==> src/rtl/tnn_pkg.sv <==
// rtl/tnn_pkg.sv - shared types and sizing helpers for the ternary threshold neuron
package tnn_pkg;

    typedef enum logic [1:0] {
        IDLE = 2'd0,
        ACC  = 2'd1,
        DONE = 2'd2
    } tnn_state_e;

    // Signed width that holds the full +/- sum of n unsigned w-bit features.
    function automatic int acc_width(input int n, input int w);
        return $clog2(n * ((1 << w) - 1) + 1) + 1;
    endfunction

    function automatic int ceil_div(input int a, input int b);
        return (a + b - 1) / b;
    endfunction

endpackage

==> src/rtl/tnn_neuron_seq_if.sv <==
// rtl/tnn_neuron_seq_if.sv - feature-in / result-out handshake bundle for the neuron
interface tnn_neuron_seq_if
    import tnn_pkg::*;
#(
    parameter int N_IN = 5,
    parameter int W    = 2
);
    localparam int ACC_W = acc_width(N_IN, W);

    logic                    in_valid;
    logic                    in_ready;
    logic [N_IN*W-1:0]       in_data;
    logic                    out_valid;
    logic                    out_ready;
    logic                    out_class;
    logic signed [ACC_W-1:0] out_sum;

    modport master (
        output in_valid, in_data, out_ready,
        input  in_ready, out_valid, out_class, out_sum
    );

    modport slave (
        input  in_valid, in_data, out_ready,
        output in_ready, out_valid, out_class, out_sum
    );

endinterface

==> src/rtl/tnn_lane_adder.sv <==
// rtl/tnn_lane_adder.sv - combinational LANES-wide ternary-weighted partial sum
module tnn_lane_adder #(
    parameter int LANES    = 1,
    parameter int W        = 2,
    parameter int ACC_W    = 5,
    parameter int DROP_LSB = 0
) (
    input  logic [LANES*W-1:0]      feat,
    input  logic [LANES-1:0]        pos,
    input  logic [LANES-1:0]        neg,
    input  logic [LANES-1:0]        lane_valid,
    output logic signed [ACC_W-1:0] sum
);
    // Bits that survive truncation; DROP_LSB == W clears the feature entirely.
    localparam logic [W-1:0] KEEP = ~W'((1 << DROP_LSB) - 1);

    logic [W-1:0]            f;
    logic signed [ACC_W-1:0] mag;

    // Add or subtract each truncated lane feature according to its weight sign.
    always_comb begin
        sum = '0;
        f   = '0;
        mag = '0;
        for (int l = 0; l < LANES; l++) begin
            f   = feat[l*W +: W] & KEEP;
            mag = ACC_W'(f);
            if (lane_valid[l]) begin
                if (pos[l]) begin
                    sum = sum + mag;
                end else if (neg[l]) begin
                    sum = sum - mag;
                end
            end
        end
    end

endmodule

==> src/rtl/tnn_neuron_seq.sv <==
// rtl/tnn_neuron_seq.sv - sequential ternary-weight threshold neuron, LANES features per cycle
module tnn_neuron_seq
    import tnn_pkg::*;
#(
    parameter int              N_IN     = 5,
    parameter int              W        = 2,
    parameter int              LANES    = 1,
    parameter logic [N_IN-1:0] WPOS     = '0,
    parameter logic [N_IN-1:0] WNEG     = '0,
    parameter int              THRESH   = 0,
    parameter int              DROP_LSB = 0
) (
    input  logic           clk,
    input  logic           rst,
    tnn_neuron_seq_if.slave bus
);
    localparam int ACC_W = acc_width(N_IN, W);
    localparam int K     = ceil_div(N_IN, LANES);
    localparam int PAD_N = K * LANES;
    localparam int IDX_W = $clog2(PAD_N + 1);

    localparam logic [IDX_W-1:0]        LAST_IDX = IDX_W'((K - 1) * LANES);
    localparam logic [IDX_W-1:0]        STEP     = IDX_W'(LANES);
    localparam logic signed [ACC_W-1:0] THRESH_S = ACC_W'(THRESH);

    // A feature flagged both +1 and -1 is treated as weight 0.
    localparam logic [N_IN-1:0] POS_EFF = WPOS & ~WNEG;
    localparam logic [N_IN-1:0] NEG_EFF = WNEG & ~WPOS;

    if ((WPOS & WNEG) != '0) begin : g_weight_conflict
        $error("tnn_neuron_seq: WPOS and WNEG overlap");
    end

    tnn_state_e state_q, state_d;
    logic       in_ready_q;
    logic       accept;
    logic       finish;

    logic [PAD_N*W-1:0]      vec_q;
    logic [PAD_N-1:0]        pos_q;
    logic [PAD_N-1:0]        neg_q;
    logic [PAD_N-1:0]        lv_q;
    logic [IDX_W-1:0]        idx_q;
    logic signed [ACC_W-1:0] acc_q;
    logic signed [ACC_W-1:0] part;
    logic signed [ACC_W-1:0] acc_sum;

    logic                    out_valid_q;
    logic                    out_class_q;
    logic signed [ACC_W-1:0] out_sum_q;

    tnn_lane_adder #(
        .LANES    (LANES),
        .W        (W),
        .ACC_W    (ACC_W),
        .DROP_LSB (DROP_LSB)
    ) u_lane_adder (
        .feat       (vec_q[LANES*W-1:0]),
        .pos        (pos_q[LANES-1:0]),
        .neg        (neg_q[LANES-1:0]),
        .lane_valid (lv_q[LANES-1:0]),
        .sum        (part)
    );

    assign acc_sum = acc_q + part;

    // Next-state decode plus the load/finish strobes for the datapath.
    always_comb begin
        state_d = state_q;
        accept  = 1'b0;
        finish  = 1'b0;
        case (state_q)
            IDLE: begin
                if (bus.in_valid && in_ready_q) begin
                    accept  = 1'b1;
                    state_d = ACC;
                end
            end
            ACC: begin
                if (idx_q == LAST_IDX) begin
                    finish  = 1'b1;
                    state_d = DONE;
                end
            end
            DONE: begin
                if (bus.out_ready) begin
                    state_d = IDLE;
                end
            end
            default: state_d = IDLE;
        endcase
    end

    // State register; in_ready is registered alongside it so it stays low through reset.
    always_ff @(posedge clk) begin
        if (rst) begin
            state_q    <= IDLE;
            in_ready_q <= 1'b0;
        end else begin
            state_q    <= state_d;
            in_ready_q <= (state_d == IDLE);
        end
    end

    // Latch the padded vector on accept, then shift one lane group out per ACC cycle.
    always_ff @(posedge clk) begin
        if (rst) begin
            vec_q <= '0;
            pos_q <= '0;
            neg_q <= '0;
            lv_q  <= '0;
            idx_q <= '0;
            acc_q <= '0;
        end else if (accept) begin
            vec_q <= (PAD_N*W)'(bus.in_data);
            pos_q <= PAD_N'(POS_EFF);
            neg_q <= PAD_N'(NEG_EFF);
            lv_q  <= PAD_N'({N_IN{1'b1}});
            idx_q <= '0;
            acc_q <= '0;
        end else if (state_q == ACC) begin
            vec_q <= vec_q >> (LANES * W);
            pos_q <= pos_q >> LANES;
            neg_q <= neg_q >> LANES;
            lv_q  <= lv_q >> LANES;
            idx_q <= idx_q + STEP;
            acc_q <= acc_sum;
        end
    end

    // Result registers: captured on the last ACC cycle, held until the consumer takes them.
    always_ff @(posedge clk) begin
        if (rst) begin
            out_valid_q <= 1'b0;
            out_class_q <= 1'b0;
            out_sum_q   <= '0;
        end else if (finish) begin
            out_valid_q <= 1'b1;
            out_sum_q   <= acc_sum;
            out_class_q <= (acc_sum >= THRESH_S);
        end else if ((state_q == DONE) && bus.out_ready) begin
            out_valid_q <= 1'b0;
        end
    end

    assign bus.in_ready  = in_ready_q;
    assign bus.out_valid = out_valid_q;
    assign bus.out_class = out_class_q;
    assign bus.out_sum   = out_sum_q;

endmodule

==> src/flat_wrapper.sv <==
// flat-port wrapper written by rule: the top's interface ports become plain ports
module tnn_neuron_seq_flat import tnn_pkg::*;
#(
    parameter int              N_IN     = 5,
    parameter int              W        = 2,
    parameter int              LANES    = 1,
    parameter logic [N_IN-1:0] WPOS     = '0,
    parameter logic [N_IN-1:0] WNEG     = '0,
    parameter int              THRESH   = 0,
    parameter int              DROP_LSB = 0
)
  (clk, rst, bus_in_valid, bus_in_data, bus_out_ready, bus_in_ready, bus_out_valid, bus_out_class, bus_out_sum);
  tnn_neuron_seq_if #(.N_IN(N_IN), .W(W)) bus_i ();
  input  logic clk;
  input  logic rst;
  input wire logic [$bits(bus_i.in_valid)-1:0] bus_in_valid;
  input wire logic [$bits(bus_i.in_data)-1:0] bus_in_data;
  input wire logic [$bits(bus_i.out_ready)-1:0] bus_out_ready;
  output wire logic [$bits(bus_i.in_ready)-1:0] bus_in_ready;
  output wire logic [$bits(bus_i.out_valid)-1:0] bus_out_valid;
  output wire logic [$bits(bus_i.out_class)-1:0] bus_out_class;
  output wire logic [$bits(bus_i.out_sum)-1:0] bus_out_sum;
  assign bus_i.in_valid = bus_in_valid;
  assign bus_i.in_data = bus_in_data;
  assign bus_i.out_ready = bus_out_ready;
  assign bus_in_ready = bus_i.in_ready;
  assign bus_out_valid = bus_i.out_valid;
  assign bus_out_class = bus_i.out_class;
  assign bus_out_sum = bus_i.out_sum;
  tnn_neuron_seq #(.N_IN(N_IN), .W(W), .LANES(LANES), .WPOS(WPOS), .WNEG(WNEG), .THRESH(THRESH), .DROP_LSB(DROP_LSB)) u_core (.clk(clk), .rst(rst), .bus(bus_i));
endmodule
==> config.mk <==
export PLATFORM = asap7
export DESIGN_NAME = tnn_neuron_seq_flat
export DESIGN_NICKNAME = d
export VERILOG_FILES = /design/src/rtl/tnn_pkg.sv /design/src/rtl/tnn_neuron_seq_if.sv /design/src/rtl/tnn_lane_adder.sv /design/src/rtl/tnn_neuron_seq.sv /design/src/flat_wrapper.sv
export SDC_FILE = /design/constraint.sdc
export NUM_CORES = 1
export LEC_CHECK = 0
export BUFFER_PORTS_ARGS = -buffer_cell BUFx2_ASAP7_75t_R
export CAP_MARGIN = 25
export CORE_AREA = 1 1 5.1 5.3
export CORNER = TC
export CTS_CLUSTER_DIAMETER = 15
export DETAILED_ROUTE_END_ITERATION = 16
export DIE_AREA = 0 0 6.1 6.3
export PLACE_DENSITY = 0.73
export SETUP_SLACK_MARGIN = 15.0
export SLEW_MARGIN = 20
export SYNTH_ARGS = -nofsm -noshare
export SYNTH_HDL_FRONTEND = slang
export SYNTH_SLANG_ARGS = --single-unit
==> constraint.sdc <==
# times in ps, capacitances in fF
create_clock -name clk -period 260 [get_ports clk]
set_input_delay 13 -clock clk [delete_from_list [all_inputs] [get_ports clk]]
set_output_delay 13 -clock clk [all_outputs]
set_load 0.5 [all_outputs]
==> asap7_excerpts/config.mk <==
# Excerpt of asap7/config.mk
# The design's config.mk overrides what is set with ?=.
export DONT_USE_CELLS          = *x1p*_ASAP7* *xp*_ASAP7*
export DONT_USE_CELLS          += SDF* ICG*
export PLACE_DENSITY ?= 0.60
export MIN_ROUTING_LAYER       ?= M2
export MIN_CLK_ROUTING_LAYER   ?= M4
export MAX_ROUTING_LAYER       ?= M7
==> asap7_excerpts/tech.lef <==
# Excerpt of asap7/lef/asap7_tech_1x_201209.lef
LAYER M2
  TYPE ROUTING ;
  DIRECTION HORIZONTAL ;
  WIDTH 0.018 ;
  PITCH 0.045 0.036 ;
END M2
LAYER M3
  TYPE ROUTING ;
  DIRECTION VERTICAL ;
  PITCH 0.036 ;
  WIDTH 0.018 ;
END M3
LAYER M4
  TYPE ROUTING ;
  DIRECTION HORIZONTAL ;
  PITCH 0.048 ;
  WIDTH 0.024 ;
END M4
LAYER M5
  TYPE ROUTING ;
  DIRECTION VERTICAL ;
  PITCH 0.048 ;
  WIDTH 0.024 ;
END M5
LAYER M6
  TYPE ROUTING ;
  DIRECTION HORIZONTAL ;
  PITCH 0.064 ;
  WIDTH 0.032 ;
END M6
LAYER M7
  TYPE ROUTING ;
  DIRECTION VERTICAL ;
  PITCH 0.064 ;
  WIDTH 0.032 ;
  TYPE ROUTING ;
  DIRECTION VERTICAL ;
END M7
# Excerpt of asap7/lef/asap7sc7p5t_28_R_1x_220121a.lef
SITE asap7sc7p5t
  CLASS CORE ;
  SIZE 0.054 BY 0.270 ;
END asap7sc7p5t
==> asap7_excerpts/setRC.tcl <==
# Excerpt of asap7/setRC.tcl
# kohm/um and fF/um, for estimates until the routed wires are extracted.
set_layer_rc -layer M2 -resistance 4.62311E-02 -capacitance 1.84542E-01
set_layer_rc -layer M3 -resistance 3.63251E-02 -capacitance 1.53955E-01
set_layer_rc -layer M4 -resistance 2.03083E-02 -capacitance 1.89434E-01
set_layer_rc -layer M5 -resistance 1.93005E-02 -capacitance 1.71593E-01
set_layer_rc -layer M6 -resistance 1.18619E-02 -capacitance 1.76146E-01
set_layer_rc -layer M7 -resistance 1.25311E-02 -capacitance 1.47030E-01
set_wire_rc -signal -resistance 3.23151E-02 -capacitance 1.73323E-01
set_wire_rc -clock -resistance 5.13971E-02 -capacitance 1.44549E-01
==> asap7_excerpts/cells.lib <==
/* Excerpt of the cell library that the flow read, with its values unchanged. It holds, for a
   selection of cell families, the type with the most instances after synthesis (run 1). Some cells
   of the worst setup path after synthesis (run 1) are included. Some of that path's arcs have their
   delay table, with only the index points near the path's slews and loads. The other tables are
   samples, cut to their first index points. All files have the units and conditions of the first.
   Everything else is left out. */
/* asap7/lib/NLDM/asap7sc7p5t_AO_RVT_TT_nldm_211120.lib.gz */
library (asap7sc7p5t_AO_RVT_TT_nldm_211120) {
  delay_model : table_lookup;
  capacitive_load_unit (1,ff);
  leakage_power_unit : "1pW";
  time_unit : "1ps";
  voltage_unit : "1V";
  nom_temperature : 25;
  nom_voltage : 0.7;
  operating_conditions (PVT_0P7V_25C) {
    process : 1;
    temperature : 25;
    voltage : 0.7;
  }
  lu_table_template (delay_template_7x7_x1) {
    variable_1 : input_net_transition;
    variable_2 : total_output_net_capacitance;
  }
  cell (AOI21x1_ASAP7_75t_R) {
    area : 0.11664;
    leakage_power () {
      value : 126.959;
    }
    pin (Y) {
      direction : output;
      function : "(!A1 * !B) + (!A2 * !B)";
      timing () {
        related_pin : "A2";
        timing_sense : negative_unate;
        timing_type : combinational;
        cell_rise (delay_template_7x7_x1) {
          index_1 ("10, 20, 40");
          index_2 ("0.36, 0.72");
          values ( \
            "10.205, 11.6247", \
            "12.4691, 14.1163", \
            "15.6743, 17.6764" \
          );
        }
      }
    }
    pin (A1) {
      direction : input;
      capacitance : 1.11252;
      rise_capacitance : 1.09883;
      fall_capacitance : 1.11252;
    }
    pin (A2) {
      direction : input;
      capacitance : 0.963289;
      rise_capacitance : 0.963289;
      fall_capacitance : 0.962465;
    }
    pin (B) {
      direction : input;
      capacitance : 1.13437;
      rise_capacitance : 1.13437;
      fall_capacitance : 1.1324;
    }
  }
}
/* asap7/lib/NLDM/asap7sc7p5t_INVBUF_RVT_TT_nldm_220122.lib.gz */
library (asap7sc7p5t_INVBUF_RVT_TT_nldm_211120) {
  power_lut_template (power_template_7x7_x1) {
    variable_1 : input_transition_time;
    variable_2 : total_output_net_capacitance;
  }
  cell (BUFx2_ASAP7_75t_R) {
    area : 0.0729;
    leakage_power () {
      value : 136.426;
    }
    pin (Y) {
      direction : output;
      function : "A";
      internal_power () {
        related_pin : "A";
        rise_power (power_template_7x7_x1) {
          index_1 ("5, 10, 20");
          index_2 ("1.44, 2.88, 5.76");
          values ( \
            "0.173793, 0.182104, 0.189609", \
            "0.170148, 0.177769, 0.186268", \
            "0.162561, 0.167426, 0.172883" \
          );
        }
      }
    }
    pin (A) {
      direction : input;
      capacitance : 0.534279;
      rise_capacitance : 0.534279;
      fall_capacitance : 0.53423;
    }
  }
  cell (INVx1_ASAP7_75t_R) {
    area : 0.04374;
    leakage_power () {
      value : 51.1588;
    }
    pin (Y) {
      direction : output;
      function : "!A";
    }
    pin (A) {
      direction : input;
      capacitance : 0.619928;
      rise_capacitance : 0.619928;
      fall_capacitance : 0.619647;
    }
  }
}
/* asap7/lib/NLDM/asap7sc7p5t_SEQ_RVT_TT_nldm_220123.lib */
library (asap7sc7p5t_SEQ_RVT_TT_nldm_220123) {
  lu_table_template (delay_template_7x7) {
    variable_1 : input_net_transition;
    variable_2 : total_output_net_capacitance;
  }
  power_lut_template (passive_power_template_7x1) {
    variable_1 : input_transition_time;
  }
  cell (DFFHQNx1_ASAP7_75t_R) {
    area : 0.2916;
    leakage_power () {
      value : 229.737;
    }
    pin (QN) {
      direction : output;
      function : "IQN";
      timing () {
        related_pin : "CLK";
        timing_sense : non_unate;
        timing_type : rising_edge;
        cell_rise (delay_template_7x7) {
          index_1 ("5, 10, 20");
          index_2 ("2.88, 5.76");
          values ( \
            "59.6949, 73.0025", \
            "61.4278, 74.7336", \
            "64.6866, 77.9935" \
          );
        }
      }
    }
    pin (CLK) {
      direction : input;
      capacitance : 0.474736;
      rise_capacitance : 0.474467;
      fall_capacitance : 0.474736;
      internal_power () {
        when : "(!D * !QN)";
        fall_power (passive_power_template_7x1) {
          index_1 ("5, 10");
          values ( \
            "0.573837, 0.570405" \
          );
        }
      }
    }
    pin (D) {
      direction : input;
      capacitance : 0.558822;
      rise_capacitance : 0.558822;
      fall_capacitance : 0.555706;
    }
    ff (IQN,IQNN) {
      clocked_on : "CLK";
      next_state : "!D";
    }
  }
}
/* asap7/lib/NLDM/asap7sc7p5t_SIMPLE_RVT_TT_nldm_211120.lib.gz */
library (asap7sc7p5t_SIMPLE_RVT_TT_nldm_211120) {
  lu_table_template (delay_template_7x7_x1) {
    variable_1 : input_net_transition;
    variable_2 : total_output_net_capacitance;
  }
  cell (AND3x1_ASAP7_75t_R) {
    area : 0.08748;
    leakage_power () {
      value : 100.76;
    }
    pin (Y) {
      direction : output;
      function : "(A * B * C)";
    }
    pin (A) {
      direction : input;
      capacitance : 0.589755;
      rise_capacitance : 0.589102;
      fall_capacitance : 0.589755;
    }
    pin (B) {
      direction : input;
      capacitance : 0.553015;
      rise_capacitance : 0.553015;
      fall_capacitance : 0.541101;
    }
    pin (C) {
      direction : input;
      capacitance : 0.55229;
      rise_capacitance : 0.55229;
      fall_capacitance : 0.539277;
    }
  }
  cell (NAND2x1_ASAP7_75t_R) {
    area : 0.08748;
    pin (Y) {
      direction : output;
      function : "(!A) + (!B)";
      timing () {
        related_pin : "A";
        timing_sense : negative_unate;
        timing_type : combinational;
        cell_fall (delay_template_7x7_x1) {
          index_1 ("40, 80");
          index_2 ("0.72, 1.44");
          values ( \
            "13.2224, 16.3091", \
            "16.2852, 20.5129" \
          );
        }
      }
    }
    pin (A) {
      direction : input;
      capacitance : 0.990183;
      rise_capacitance : 0.990183;
      fall_capacitance : 0.953971;
    }
    pin (B) {
      direction : input;
      capacitance : 0.990331;
      rise_capacitance : 0.988843;
      fall_capacitance : 0.990331;
    }
  }
  cell (OR4x2_ASAP7_75t_R) {
    area : 0.11664;
    pin (Y) {
      direction : output;
      function : "(A) + (B) + (C) + (D)";
      timing () {
        related_pin : "D";
        timing_sense : positive_unate;
        timing_type : combinational;
        cell_fall (delay_template_7x7_x1) {
          index_1 ("10, 20, 40");
          index_2 ("2.88, 5.76");
          values ( \
            "51.2015, 58.6112", \
            "53.0483, 60.4721", \
            "56.423, 63.8221" \
          );
        }
      }
    }
    pin (A) {
      direction : input;
      capacitance : 0.594252;
      rise_capacitance : 0.594252;
      fall_capacitance : 0.593237;
    }
    pin (B) {
      direction : input;
      capacitance : 0.551577;
      rise_capacitance : 0.539858;
      fall_capacitance : 0.551577;
    }
    pin (C) {
      direction : input;
      capacitance : 0.548324;
      rise_capacitance : 0.536945;
      fall_capacitance : 0.548324;
    }
    pin (D) {
      direction : input;
      capacitance : 0.565738;
      rise_capacitance : 0.553435;
      fall_capacitance : 0.565738;
    }
  }
}
; Use of the excerpt's cells after synthesis (run 1)
[synth_cell_usage]
columns = cell, count, area_um2
row1 = DFFHQNx1, 8, 2.333
row2 = INVx1, 7, 0.306
row3 = BUFx2, 5, 0.364
row4 = AOI21x1, 3, 0.350
row5 = AND3x1, 3, 0.262
row6 = OR4x2, 2, 0.233
row7 = NAND2x1, 2, 0.175
row8 = other types (14), 19, 2.304
row9 = total, 49, 6.328

; Cell delays on the worst setup path before layout (run 1)
; Ideal clock, no wire load.
[synth_launch]
path_kind = register -> register
launch_clock_arrival_ps = 0.0
[synth_path_arcs]
columns = cell, arc, edge_in_out, input_transition_ps, fanout, output_load_fF, cell_delay_ps, out_arrival_ps
row1 = DFFHQNx1, CLK to QN, rise to rise, 0.0, 6, 4.11, 63.7, 63.7
row2 = NAND2x1, A to Y, rise to fall, 47.3, 2, 1.08, 15.4, 79.1
row3 = OR4x2, D to Y, fall to fall, 17.8, 3, 3.04, 53.1, 132.2
row4 = AOI21x1, A2 to Y, fall to rise, 23.2, 1, 0.56, 13.9, 146.1
[synth_path_end]
t_arrival_ps = 146.1
required_time_ps = 239.2
setup_slack_ps = 93.1

==> qor.json, run 1 <==
{
  "outcome": {
    "outcome": "finished, final reports clean"
  },
  "routing": {
    "vias_after_detailed_routing": 411,
    "uppermost_metal_layer_occupied_by_signal_nets": "M5",
    "m4_wirelength_um": 10,
    "drc_errors": 0,
    "wirelength_m2_um": 36,
    "routed_wl_um": 88,
    "wl_per_cell_um": 1.02,
    "vias_per_cell": 4.78,
    "m3RoutedLength_um": 36,
    "drt_first_iter_violations": 0,
    "drt_pass1_iterations": 1,
    "antenna_left": 0
  },
  "global_route": {
    "first_global_vias": 424,
    "grt_start_max_net_pins": 10,
    "groute.usage.overall": 0.0319,
    "grt_overflow_total": 0,
    "grt_pass1_wl_um": 155
  },
  "yosys": {
    "syn-cell-area_um2": 6.33,
    "synth_area_per_cell_um2": 0.129,
    "yosys_synthesis_warning_count": 1,
    "synth.ff_latch_count": 8,
    "post_synth_inst_count": 49,
    "synth_flop_cell": "DFFHQNx1",
    "synth.lib_cells_used.distinct": 21,
    "postSynth.asyncResetShare": 0,
    "seq_total_area_yosys": 0.369
  },
  "worst_setup_path": {
    "worst_path_dominant_cell_family": "flip-flops",
    "rr_startpoint": "u_core.state_q[0]$_SDFF_PP0_",
    "data_arrival_time_at_the_worst_slack_endpoint_ps": 218,
    "critical_path.slowest_cell": "DFFHQNx1",
    "crit_buf_inv": 0,
    "element_type_at_the_critical_path_start": "flip-flop",
    "worst-endpoint-required_ps": 285,
    "critical_path.cell_chain": "NAND2x1 > OA31x2 > OA211x2",
    "crit_path_max_fanout": 9,
    "cpPeakStageDelay_ps": 84,
    "timing.critical_path.from": "u_core.state_q[0]$_SDFF_PP0_",
    "timing_worst_setup_path_type": "reg -> reg",
    "crit_path_end_kind": "flip-flop"
  },
  "clock_tree": {
    "cts-htree-levels": 1,
    "cts_tree": "done",
    "clock_latency_ps": 37,
    "cts_made_buffers": 3,
    "clk_root_buffer_cell": "BUFx2",
    "post_cts.repair.setup_buffers": 0,
    "cts_sinks": 8,
    "cts.repair.resized": 0,
    "cts.hold.buffers_added": 1,
    "ctsLongestPathBuffers": 2,
    "path_clk_slew_ps": 15
  },
  "timing": {
    "rsz0062_at_grt": "no",
    "period_share": 0.740,
    "timing.final.max_slew_violations": 0,
    "layout_min_cycle_time_ps": 192,
    "max_freq_ghz": 5.20,
    "report.final.setup_viol": 0,
    "final.hold.worst_slack_ps": 6.25,
    "slew_headroom": 0.725,
    "final-hold-violation-count": 0,
    "finClkSkew_ps": 1.87,
    "worstMarginPinSlew_ps": 88.0,
    "final.setup.tns_ps": 0
  },
  "floorplan": {
    "dieHeight_um": 6.30,
    "initial_utilization": 0.386,
    "placement_rows": 15,
    "die-area_um2": 38.4,
    "core_area_um2": 16.4,
    "design.portCount": 22,
    "dieWidth_um": 6.10
  },
  "job": {
    "max_cap_violation_count": 0
  },
  "place": {
    "post-dp-hpwl_um": 72.2,
    "dpl_cell_area_um2": 7.16,
    "gp_congestion": 0.460,
    "post-place-cells": 82,
    "portBuffers": 6
  },
  "cells_and_area": {
    "syn_to_final_growth_pct": 17.7,
    "fillCellCount": 95,
    "post_route_cells_drive_above_1_share": 0.411,
    "design_area_um2": 7.45,
    "final-instance-count-excl-fill": 86,
    "antennaDiodeCount": 0,
    "finalNetCount": 72
  },
  "hold_path": {
    "min-delay-start": "bus_out_ready",
    "hold_path.class": "in -> reg"
  },
  "power_and_ir_drop": {
    "ir_worst_vdd_uv": 1840,
    "p_leak_nw": 5.74,
    "pwr_density_cell_nw_per_um2": 9800
  }
}
-- cells in the final DEF, fill, tap and decap left out, drive strengths merged --
master  netlist  layout
OR3           2       2
AND4          1       1
INV           9       9
TIELO         1       5
AO31          2       2
OA21          1       1
NOR2          1       1
AOI21         3       3
OR4           2       2
OA211         2       2
OR5           1       1
DFFHQN        8       8
BUF           7      10
AND2          1       1
AO21          2       2
OA31          1       1
NAND2         2       2
AND3          3       3
-- routing by layer --
| layer | GRT usage | vias up |
|---|---|---|
| M7 | 0 | - |
| M6 | 0 | 0 |
| M5 | 0.0174 | 0 |
| M4 | 0.0241 | 9 |
| M3 | 0.0537 | 26 |
| M2 | 0.0645 | 207 |
| M1 | - | 169 |
-- sequential cells by signal (all words and copies together), names as in the netlist --
name                  count
u_core.state_q            2
u_core.bus.out_class      1
u_core.bus.out_valid      1
u_core.bus.in_ready       1
u_core.idx_q              3
-- worst reg2reg max path, delay by kind of cell, from the launching register on --
family	cells	stage delay, ps
AOI/OAI and AO/OA	2	65
DFF	1	84
and+or+nand+nor	1	33
-- area by class of cell --
cell class | instances | area (um2) | share of cell area
inverters | 9 | 0.481 | 0.0646
tie cells | 5 | 0.219 | 0.0294
repair buffers | 7 | 0.510 | 0.0685
multi-input cells | 24 | 2.81 | 0.378
clock buffers | 3 | 0.219 | 0.0294
well taps | 30 | 0.875 | 0.117
flip-flops and latches | 8 | 2.33 | 0.313
-- cell families after synthesis --
kind of cell,Yosys count,share of synthesized area
other cells,1,0.00691
compound gates,11,0.244
buf+inv,16,0.180
simple gates,13,0.200
flops,8,0.369
-- synthesized netlist by cell type (2+ instances only) --
library cell | number | area (um2)
NAND2x1 | 2 | 0.175
AOI21x1 | 3 | 0.350
OA211x2 | 2 | 0.233
INVx1 | 7 | 0.306
OR4x2 | 2 | 0.233
AO31x2 | 2 | 0.467
BUFx2 | 5 | 0.365
OR3x1 | 2 | 0.175
AO21x1 | 2 | 0.175
DFFHQNx1 | 8 | 2.33
AND3x1 | 3 | 0.262
BUFx6f | 2 | 0.292
-- power by group --
part	internal (mW)	switching (mW)
clock	0.0118	0.0117
sequential	0.0383	0.00226
combinational	0.00490	0.00395
total	0.0550	0.0179
-- stage by stage --
stage	worst slack [ps]	total power [mW]	util
6_report	67.5	0.0730	0.454
5_1_grt	62.5	0.0752	0.454
4_1_cts	67.4	0.0735	0.454
3_5_place_dp	63.8	0.0503	0.436
3_3_place_gp	63.0	0.0503	0.436
2_1_floorplan	93.1	0.0500	-
-- path summary, 6_finish.rpt --
kind | end | slack [ps] | cells past startpoint
worst max register to register | u_core.bus.in_ready$_SDFF_PP0_ | 68 | 3
worst min register to register | u_core.bus.out_class$_SDFFE_PP0P_ | 53 | 1
worst min-delay path | u_core.state_q[1]$_SDFF_PP0_ | 6 | 3
worst max-delay path | u_core.bus.in_ready$_SDFF_PP0_ | 68 | 3
Power figures use the tool's default switching activity.
==> run 2, diff against run 1 <==
Clock period 260 ps to 190 ps, I/O delays scaled along.
==> run 2 against run 1 <==
  * Sequential power increased by 34%
  * Combinational power increased by 75%
  * Largest power group unchanged
  * Clock skew down 0.17 ps
  * Sequential share of layout area shrank 1.6 points
  * Utilization increased by 2.5 points
  * First-iteration DRC count rose by 5
  * Highest routed layer unchanged
  * Clock power rose by 42%
  * Count of clock-buffer cells in the layout is the same
==> qor.json, run 2 (synthesized netlist as in run 1, its figures left out) <==
{
  "worst_setup_path": {
    "data_arrival_time_at_the_worst_slack_endpoint": {"value": 204, "unit": "ps", "change": "-14 ps"},
    "worst-endpoint-required": {"value": 223, "unit": "ps", "change": "-62 ps"},
    "crit_path_max_fanout": {"value": 7, "change": "-2"},
    "timing.critical_path.from": "u_core.state_q[0]$_SDFF_PP0_",
    "element_type_at_the_critical_path_start": "flip-flop",
    "rr_startpoint": "u_core.state_q[0]$_SDFF_PP0_",
    "crit_path_end_kind": "flip-flop",
    "timing_worst_setup_path_type": "reg -> reg"
  },
  "power_and_ir_drop": {
    "power.total": {"value": 103, "unit": "uW", "change": "+41%"},
    "pwr_density_cell": {"value": 13100, "unit": "nW/um2", "change": "+34%"},
    "p_seq_frac": {"value": 0.527, "change": "-0.029"},
    "ir_worst_vdd": {"value": 3340, "unit": "uV", "change": "+81%"},
    "cell_internal_pwr": {"value": 76.9, "unit": "uW", "change": "+40%"},
    "p_leak": {"value": 6.64, "unit": "nW", "change": "+16%"},
    "power.share.clock": {"value": 0.323, "change": "about the same"},
    "total_switching_power": {"value": 26.2, "unit": "uW", "change": "+46%"},
    "power.combinational.fraction": {"value": 0.150, "change": "+0.029"},
    "power.share.switching": {"value": 0.254, "change": "+0.00823"}
  },
  "timing": {
    "final-hold-violation-count": {"value": 0, "change": "unchanged"},
    "period_share": {"value": 0.898, "change": "+0.157"},
    "final.setup.tns": {"value": 0, "unit": "ps", "change": "unchanged"},
    "finClkSkew": {"value": 1.70, "unit": "ps", "change": "-0.167 ps"},
    "max_freq": {"value": 5.86, "unit": "GHz", "change": "+13%"},
    "timing.final.max_slew_violations": {"value": 0, "change": "unchanged"},
    "worst_slack": {"value": 19.4, "unit": "ps", "change": "-48.1 ps"},
    "slew_headroom": {"value": 0.836, "change": "+0.111"},
    "layout_min_cycle_time": {"value": 171, "unit": "ps", "change": "-21.9 ps"},
    "rsz0062_at_grt": "no",
    "report.final.setup_viol": {"value": 0, "change": "unchanged"},
    "worstMarginPinSlew": {"value": 52.6, "unit": "ps", "change": "-35.4 ps"}
  },
  "cells_and_area": {
    "post_route_cells_drive_above_1_share": {"value": 0.450, "change": "+0.0393"},
    "syn_to_final_growth_pct": 24.2,
    "largest_register_ff_count": {"value": 3, "change": "unchanged"},
    "antennaDiodeCount": {"value": 0, "change": "unchanged"},
    "most_frequent_standard_cell_in_the_layout_excluding_fill_and_tap_cells": "BUFx2",
    "largest-register": "u_core.idx_q",
    "finalNetCount": {"value": 76, "change": "+5.6%"},
    "layout_common_cells": "BUFx2 (10), DFFHQNx1 (8), INVx1 (7), TIELOx1 (5)",
    "design_area": {"value": 7.86, "unit": "um2", "change": "+5.5%"},
    "final_util": {"value": 0.479, "change": "+0.0249"},
    "biggestRegsByFlops": "u_core.idx_q (3), u_core.state_q (2)"
  },
  "place": {
    "dpl_cell_area": {"value": 7.33, "unit": "um2", "change": "+2.4%"},
    "gp_congestion": {"value": 0.460, "change": "-0.11%"},
    "portBuffers": {"value": 6, "change": "unchanged"},
    "dp_slack": {"value": 14.8, "unit": "ps", "change": "-49.0 ps"},
    "post-dp-hpwl": {"value": 71.8, "unit": "um", "change": "-0.55%"}
  },
  "clock_tree": {
    "clk_root_buffer_cell": "BUFx2",
    "path_clk_slew": {"value": 16, "unit": "ps", "change": "about the same"},
    "cts_made_buffers": {"value": 3, "change": "unchanged"},
    "cts-htree-levels": {"value": 1, "change": "unchanged"},
    "ctsLongestPathBuffers": {"value": 2, "change": "unchanged"},
    "cts_sinks": {"value": 8, "change": "unchanged"},
    "cts_tree": "done",
    "clock_latency": {"value": 37, "unit": "ps", "change": "about the same"}
  },
  "outcome": {
    "outcome": "finished, final reports clean"
  },
  "hold_path": {
    "hold_path.class": "in -> reg",
    "min-delay-start": "rst"
  },
  "floorplan": {
    "design.portCount": {"value": 22, "change": "unchanged"},
    "core_area": {"value": 16.4, "unit": "um2", "change": "unchanged"},
    "placement_rows": {"value": 15, "change": "unchanged"},
    "initial_utilization": {"value": 0.386, "change": "unchanged"},
    "dieHeight": {"value": 6.30, "unit": "um", "change": "unchanged"},
    "dieWidth": {"value": 6.10, "unit": "um", "change": "unchanged"},
    "die-area": {"value": 38.4, "unit": "um2", "change": "unchanged"}
  },
  "global_route": {
    "first_global_vias": {"value": 401, "change": "-5.4%"},
    "grt_start_max_net_pins": {"value": 9, "change": "-1"},
    "grt_pass1_wl": {"value": 156, "unit": "um", "change": "+0.65%"},
    "groute.usage.overall": {"value": 0.0348, "change": "+0.00291"},
    "grt_overflow_total": {"value": 0, "change": "unchanged"}
  },
  "routing": {
    "vias_per_cell": {"value": 4.50, "change": "-5.8%"},
    "drt_first_iter_violations": {"value": 5, "change": "+5"},
    "drc_errors": {"value": 0, "change": "unchanged"},
    "routed_wl": {"value": 96, "unit": "um", "change": "+9.1%"},
    "vias_after_detailed_routing": {"value": 405, "change": "-1.5%"},
    "antenna_left": {"value": 0, "change": "unchanged"},
    "drt_pass1_iterations": {"value": 3, "change": "+2"},
    "wl_per_cell": {"value": 1.07, "unit": "um", "change": "+4.2%"}
  },
  "job": {
    "max_cap_violation_count": {"value": 0, "change": "unchanged"}
  }
}
-- run 2: cell types whose count changed in the layout (fill, tap and decap cells not counted) --
cell    previous run  this run
BUFx3              0         3
BUFx6f             0         1
-- run 2: what timing repair did --
action,CTS,global route
resized for setup,1,0
hold endpoints to repair,3,0
setup buffers,0,2
setup endpoints to repair,1,1
pin swaps,0,1
hold buffers,1,0
-- run 2: per-layer routing --
layer	track usage	share of wire	up-vias	wire (um)
M1	-	-	177	-
M2	0.0679	0.40	203	38
M3	0.0504	0.43	16	41
M4	0.0252	0.094	9	9
M5	0.0337	0.073	0	7
M6	0	0	0	0
M7	0	0	-	0
-- run 2: critical path, cell delays in order (launching register included) --
cell and delay, ps:
DFFHQNx1 60, BUFx6f 26, INVx5 9, OR3x1 31
OA211x2 38
-- run 2: final timing paths --
path,to,slack [ps],cells after the start
worst max-delay path,u_core.bus.in_ready$_SDFF_PP0_,19,4
worst max register to register,u_core.bus.in_ready$_SDFF_PP0_,19,4
worst min-delay path,u_core.state_q[1]$_SDFF_PP0_,2,3
worst min register to register,u_core.bus.out_class$_SDFFE_PP0P_,53,1
-- run 2: power by group through the flow --
| stage | Sequential, mW | Combinational (mW) | Clock, mW |
|---|---|---|---|
| floorplan | 0.0555 | 0.0129 | 0 |
| global placement | 0.0557 | 0.0137 | 0 |
| detailed placement | 0.0558 | 0.0138 | 0 |
| CTS | 0.0543 | 0.0147 | 0.0336 |
| global route | 0.0544 | 0.0162 | 0.0353 |
| finish | 0.0543 | 0.0155 | 0.0333 |
-- run 2: cell type report --
| class | count | area, um2 |
|---|---|---|
| Sequential cell | 8 | 2.33 |
| Timing Repair Buffer | 11 | 0.919 |
| Multi-Input combinational cell | 24 | 2.81 |
| Fill cell | 104 | 8.54 |
| Clock buffer | 3 | 0.219 |
| Tie cell | 5 | 0.219 |
| Inverter | 9 | 0.481 |
| Tap cell | 30 | 0.875 |
-- run 2: metrics by stage --
stage,hold WS (ps),cells
2_1_floorplan,4.21,53
3_3_place_gp,28.6,84
3_5_place_dp,28.8,84
4_1_cts,0.675,88
5_1_grt,2.27,90
6_report,2.01,90
==> run 3, diff against run 2 <==
Settings changed: CELL_PAD_IN_SITES_DETAIL_PLACEMENT set to 1, CELL_PAD_IN_SITES_GLOBAL_PLACEMENT set to 2, CORE_AREA 1 1 5.1 5.3 to not set, CORE_MARGIN set to 1, CORE_UTILIZATION set to 27, DIE_AREA 0 0 6.1 6.3 to not set, MAX_ROUTING_LAYER set to M5, PLACE_DENSITY 0.73 to 0.83.
==> run 3 against run 2 <==
  * Non-clock buffer count increased by 1
  * Total power increased by 1.3%
  * Register-to-register slack about the same
  * Count of clock-buffer cells in the layout unchanged
  * Critical path type unchanged
  * Highest routed layer unchanged
==> qor.json, run 3 (synthesized netlist as in run 1, its figures left out) <==
{
  "outcome": {
    "outcome": "finished, final reports clean"
  },
  "worst_setup_path": {
    "timing_worst_setup_path_type": "reg -> reg",
    "critical_path.slowest_cell": "DFFHQNx1",
    "element_type_at_the_critical_path_start": "flip-flop",
    "worst-endpoint-required": {"value": 217, "unit": "ps", "change": "-6 ps"},
    "critical_path.cell_chain": "BUFx6f > INVx5 > OR3x1 > BUFx3 > AOI21x1",
    "data_arrival_time_at_the_worst_slack_endpoint": {"value": 199, "unit": "ps", "change": "-5 ps"},
    "crit_path_max_fanout": {"value": 6, "change": "-1"},
    "cpPeakStageDelay": {"value": 61, "unit": "ps", "change": "about the same"},
    "crit_path_end_kind": "flip-flop"
  },
  "global_route": {
    "first_global_vias": {"value": 443, "change": "+10%"},
    "grt_overflow_total": {"value": 0, "change": "unchanged"},
    "groute.usage.overall": {"value": 0.0407, "change": "+0.00587"},
    "grt_start_max_net_pins": {"value": 8, "change": "-1"},
    "grt_pass1_wl": {"value": 191, "unit": "um", "change": "+22%"}
  },
  "clock_tree": {
    "cts_tree": "done",
    "ctsLongestPathBuffers": {"value": 2, "change": "unchanged"},
    "cts_sinks": {"value": 8, "change": "unchanged"},
    "path_clk_slew": {"value": 16, "unit": "ps", "change": "about the same"},
    "cts_made_buffers": {"value": 3, "change": "unchanged"},
    "cts-htree-levels": {"value": 1, "change": "unchanged"},
    "clock_latency": {"value": 38, "unit": "ps", "change": "about the same"},
    "clk_root_buffer_cell": "BUFx2"
  },
  "cells_and_area": {
    "final_util": {"value": 0.368, "change": "-0.111"},
    "largest-register": "u_core.idx_q",
    "finalNetCount": {"value": 77, "change": "+1.3%"},
    "antennaDiodeCount": {"value": 0, "change": "unchanged"},
    "area.sequential": {"value": 2.33, "unit": "um2", "change": "unchanged"},
    "final-instance-count-excl-fill": {"value": 95, "change": "+5.6%"},
    "biggestRegsByFlops": "u_core.idx_q (3), u_core.state_q (2)",
    "fillCellCount": {"value": 145, "change": "+39%"},
    "multi_input_area": {"value": 2.81, "unit": "um2", "change": "unchanged"},
    "design_area": {"value": 8.12, "unit": "um2", "change": "+3.3%"},
    "post_route_cells_drive_above_1_share": {"value": 0.459, "change": "+0.00902"},
    "largest_register_ff_count": {"value": 3, "change": "unchanged"},
    "most_frequent_standard_cell_in_the_layout_excluding_fill_and_tap_cells": "BUFx2",
    "syn_to_final_growth_pct": 28.3,
    "layout_common_cells": "BUFx2 (10), DFFHQNx1 (8), INVx1 (7), TIELOx1 (5)"
  },
  "floorplan": {
    "design.portCount": {"value": 22, "change": "unchanged"},
    "dieHeight": {"value": 6.84, "unit": "um", "change": "+8.6%"},
    "core_area": {"value": 22.1, "unit": "um2", "change": "+34%"},
    "dieWidth": {"value": 6.84, "unit": "um", "change": "+12%"},
    "placement_rows": {"value": 17, "change": "+2"},
    "die-area": {"value": 46.8, "unit": "um2", "change": "+22%"},
    "initial_utilization": {"value": 0.287, "change": "-0.0990"}
  },
  "timing": {
    "layout_min_cycle_time": {"value": 172, "unit": "ps", "change": "+0.941 ps"},
    "finClkSkew": {"value": 1.62, "unit": "ps", "change": "-0.0780 ps"},
    "final.hold.worst_slack": {"value": 2.33, "unit": "ps", "change": "+0.319 ps"},
    "slew_headroom": {"value": 0.832, "change": "-0.00326"},
    "worstMarginPinSlew": {"value": 53.7, "unit": "ps", "change": "+1.04 ps"},
    "final.setup.tns": {"value": 0, "unit": "ps", "change": "unchanged"},
    "report.final.setup_viol": {"value": 0, "change": "unchanged"},
    "max_freq": {"value": 5.83, "unit": "GHz", "change": "-0.55%"},
    "timing.final.max_slew_violations": {"value": 0, "change": "unchanged"},
    "worst_slack": {"value": 18.5, "unit": "ps", "change": "-0.941 ps"},
    "final-hold-violation-count": {"value": 0, "change": "unchanged"},
    "period_share": {"value": 0.903, "change": "+0.00495"},
    "rsz0062_at_grt": "yes"
  },
  "routing": {
    "wl_per_cell": {"value": 1.18, "unit": "um", "change": "+11%"},
    "drc_errors": {"value": 0, "change": "unchanged"},
    "antenna_left": {"value": 0, "change": "unchanged"},
    "drt_first_iter_violations": {"value": 0, "change": "-5"},
    "vias_after_detailed_routing": {"value": 438, "change": "+8.1%"},
    "vias_per_cell": {"value": 4.61, "change": "+2.5%"},
    "routed_wl": {"value": 112, "unit": "um", "change": "+17%"},
    "drt_pass1_iterations": {"value": 1, "change": "-2"}
  },
  "power_and_ir_drop": {
    "pwr_density_cell": {"value": 12900, "unit": "nW/um2", "change": "-2.0%"},
    "power.total": {"value": 104, "unit": "uW", "change": "+1.3%"},
    "ir_worst_vdd": {"value": 3370, "unit": "uV", "change": "+0.90%"},
    "p_leak": {"value": 7.01, "unit": "nW", "change": "+5.5%"}
  },
  "hold_path": {
    "hold_path.class": "in -> reg"
  },
  "job": {
    "max_cap_violation_count": {"value": 0, "change": "unchanged"}
  },
  "place": {
    "dpl_cell_area": {"value": 7.54, "unit": "um2", "change": "+2.8%"},
    "dp_slack": {"value": 13.1, "unit": "ps", "change": "-1.70 ps"},
    "gp_congestion": {"value": 0.494, "change": "+7.4%"},
    "post-place-cells": {"value": 89, "change": "+6.0%"},
    "portBuffers": {"value": 6, "change": "unchanged"},
    "post-dp-hpwl": {"value": 84, "unit": "um", "change": "+17%"}
  }
}
## run 3: power breakdown
part | switching, mW | leakage, nW | internal, mW
Combinational | 0.00745 | 5.03 | 0.00892
Sequential | 0.00187 | 1.77 | 0.0524
Clock | 0.0176 | 0.205 | 0.0162
## run 3: final cells by class
cell class / instances / share of cell area
clock buffer: 3 / 0.0269
inverter: 9 / 0.0592
multi-input combinational: 24 / 0.346
sequential: 8 / 0.287
tap: 34 / 0.122
tie: 5 / 0.0269
timing repair buffer: 12 / 0.131
## run 3: worst paths after layout
path                                     start                           endpoint  slack, ps  cells after the start
max               u_core.state_q[0]$_SDFF_PP0_       u_core.state_q[1]$_SDFF_PP0_         18                      5
min                                        rst  u_core.bus.out_class$_SDFFE_PP0P_          2                      3
max reg2reg       u_core.state_q[0]$_SDFF_PP0_       u_core.state_q[1]$_SDFF_PP0_         18                      5
min reg2reg  u_core.bus.out_class$_SDFFE_PP0P_  u_core.bus.out_class$_SDFFE_PP0P_         53                      1
## run 3: what timing repair did
action                     in CTS  in global routing
setup buffers                   2                  0
hold endpoints to repair        3                  0
hold buffers                    1                  0
gates cloned                    0                  0
setup endpoints to repair       1                  2
resized for setup               1                  0
pin swaps                       1                  2
## run 3: critical path, delay by kind of cell (launching register included)
kind	cells	cell delay [ps]
AO/OA/AOI/OAI	1	10
buffers and inverters	3	56
AND/OR/NAND/NOR	1	32
flip-flops	1	61
## run 3: layer usage
layer / vias up / routed length [um] / global-route usage
M7: - / 0 / -
M2: 229 / 51 / 0.0716
M6: 0 / 0 / -
M4: 10 / 3 / 0.0103
M3: 19 / 49 / 0.0511
M1: 180 / - / -
M5: 0 / 8 / 0.0228
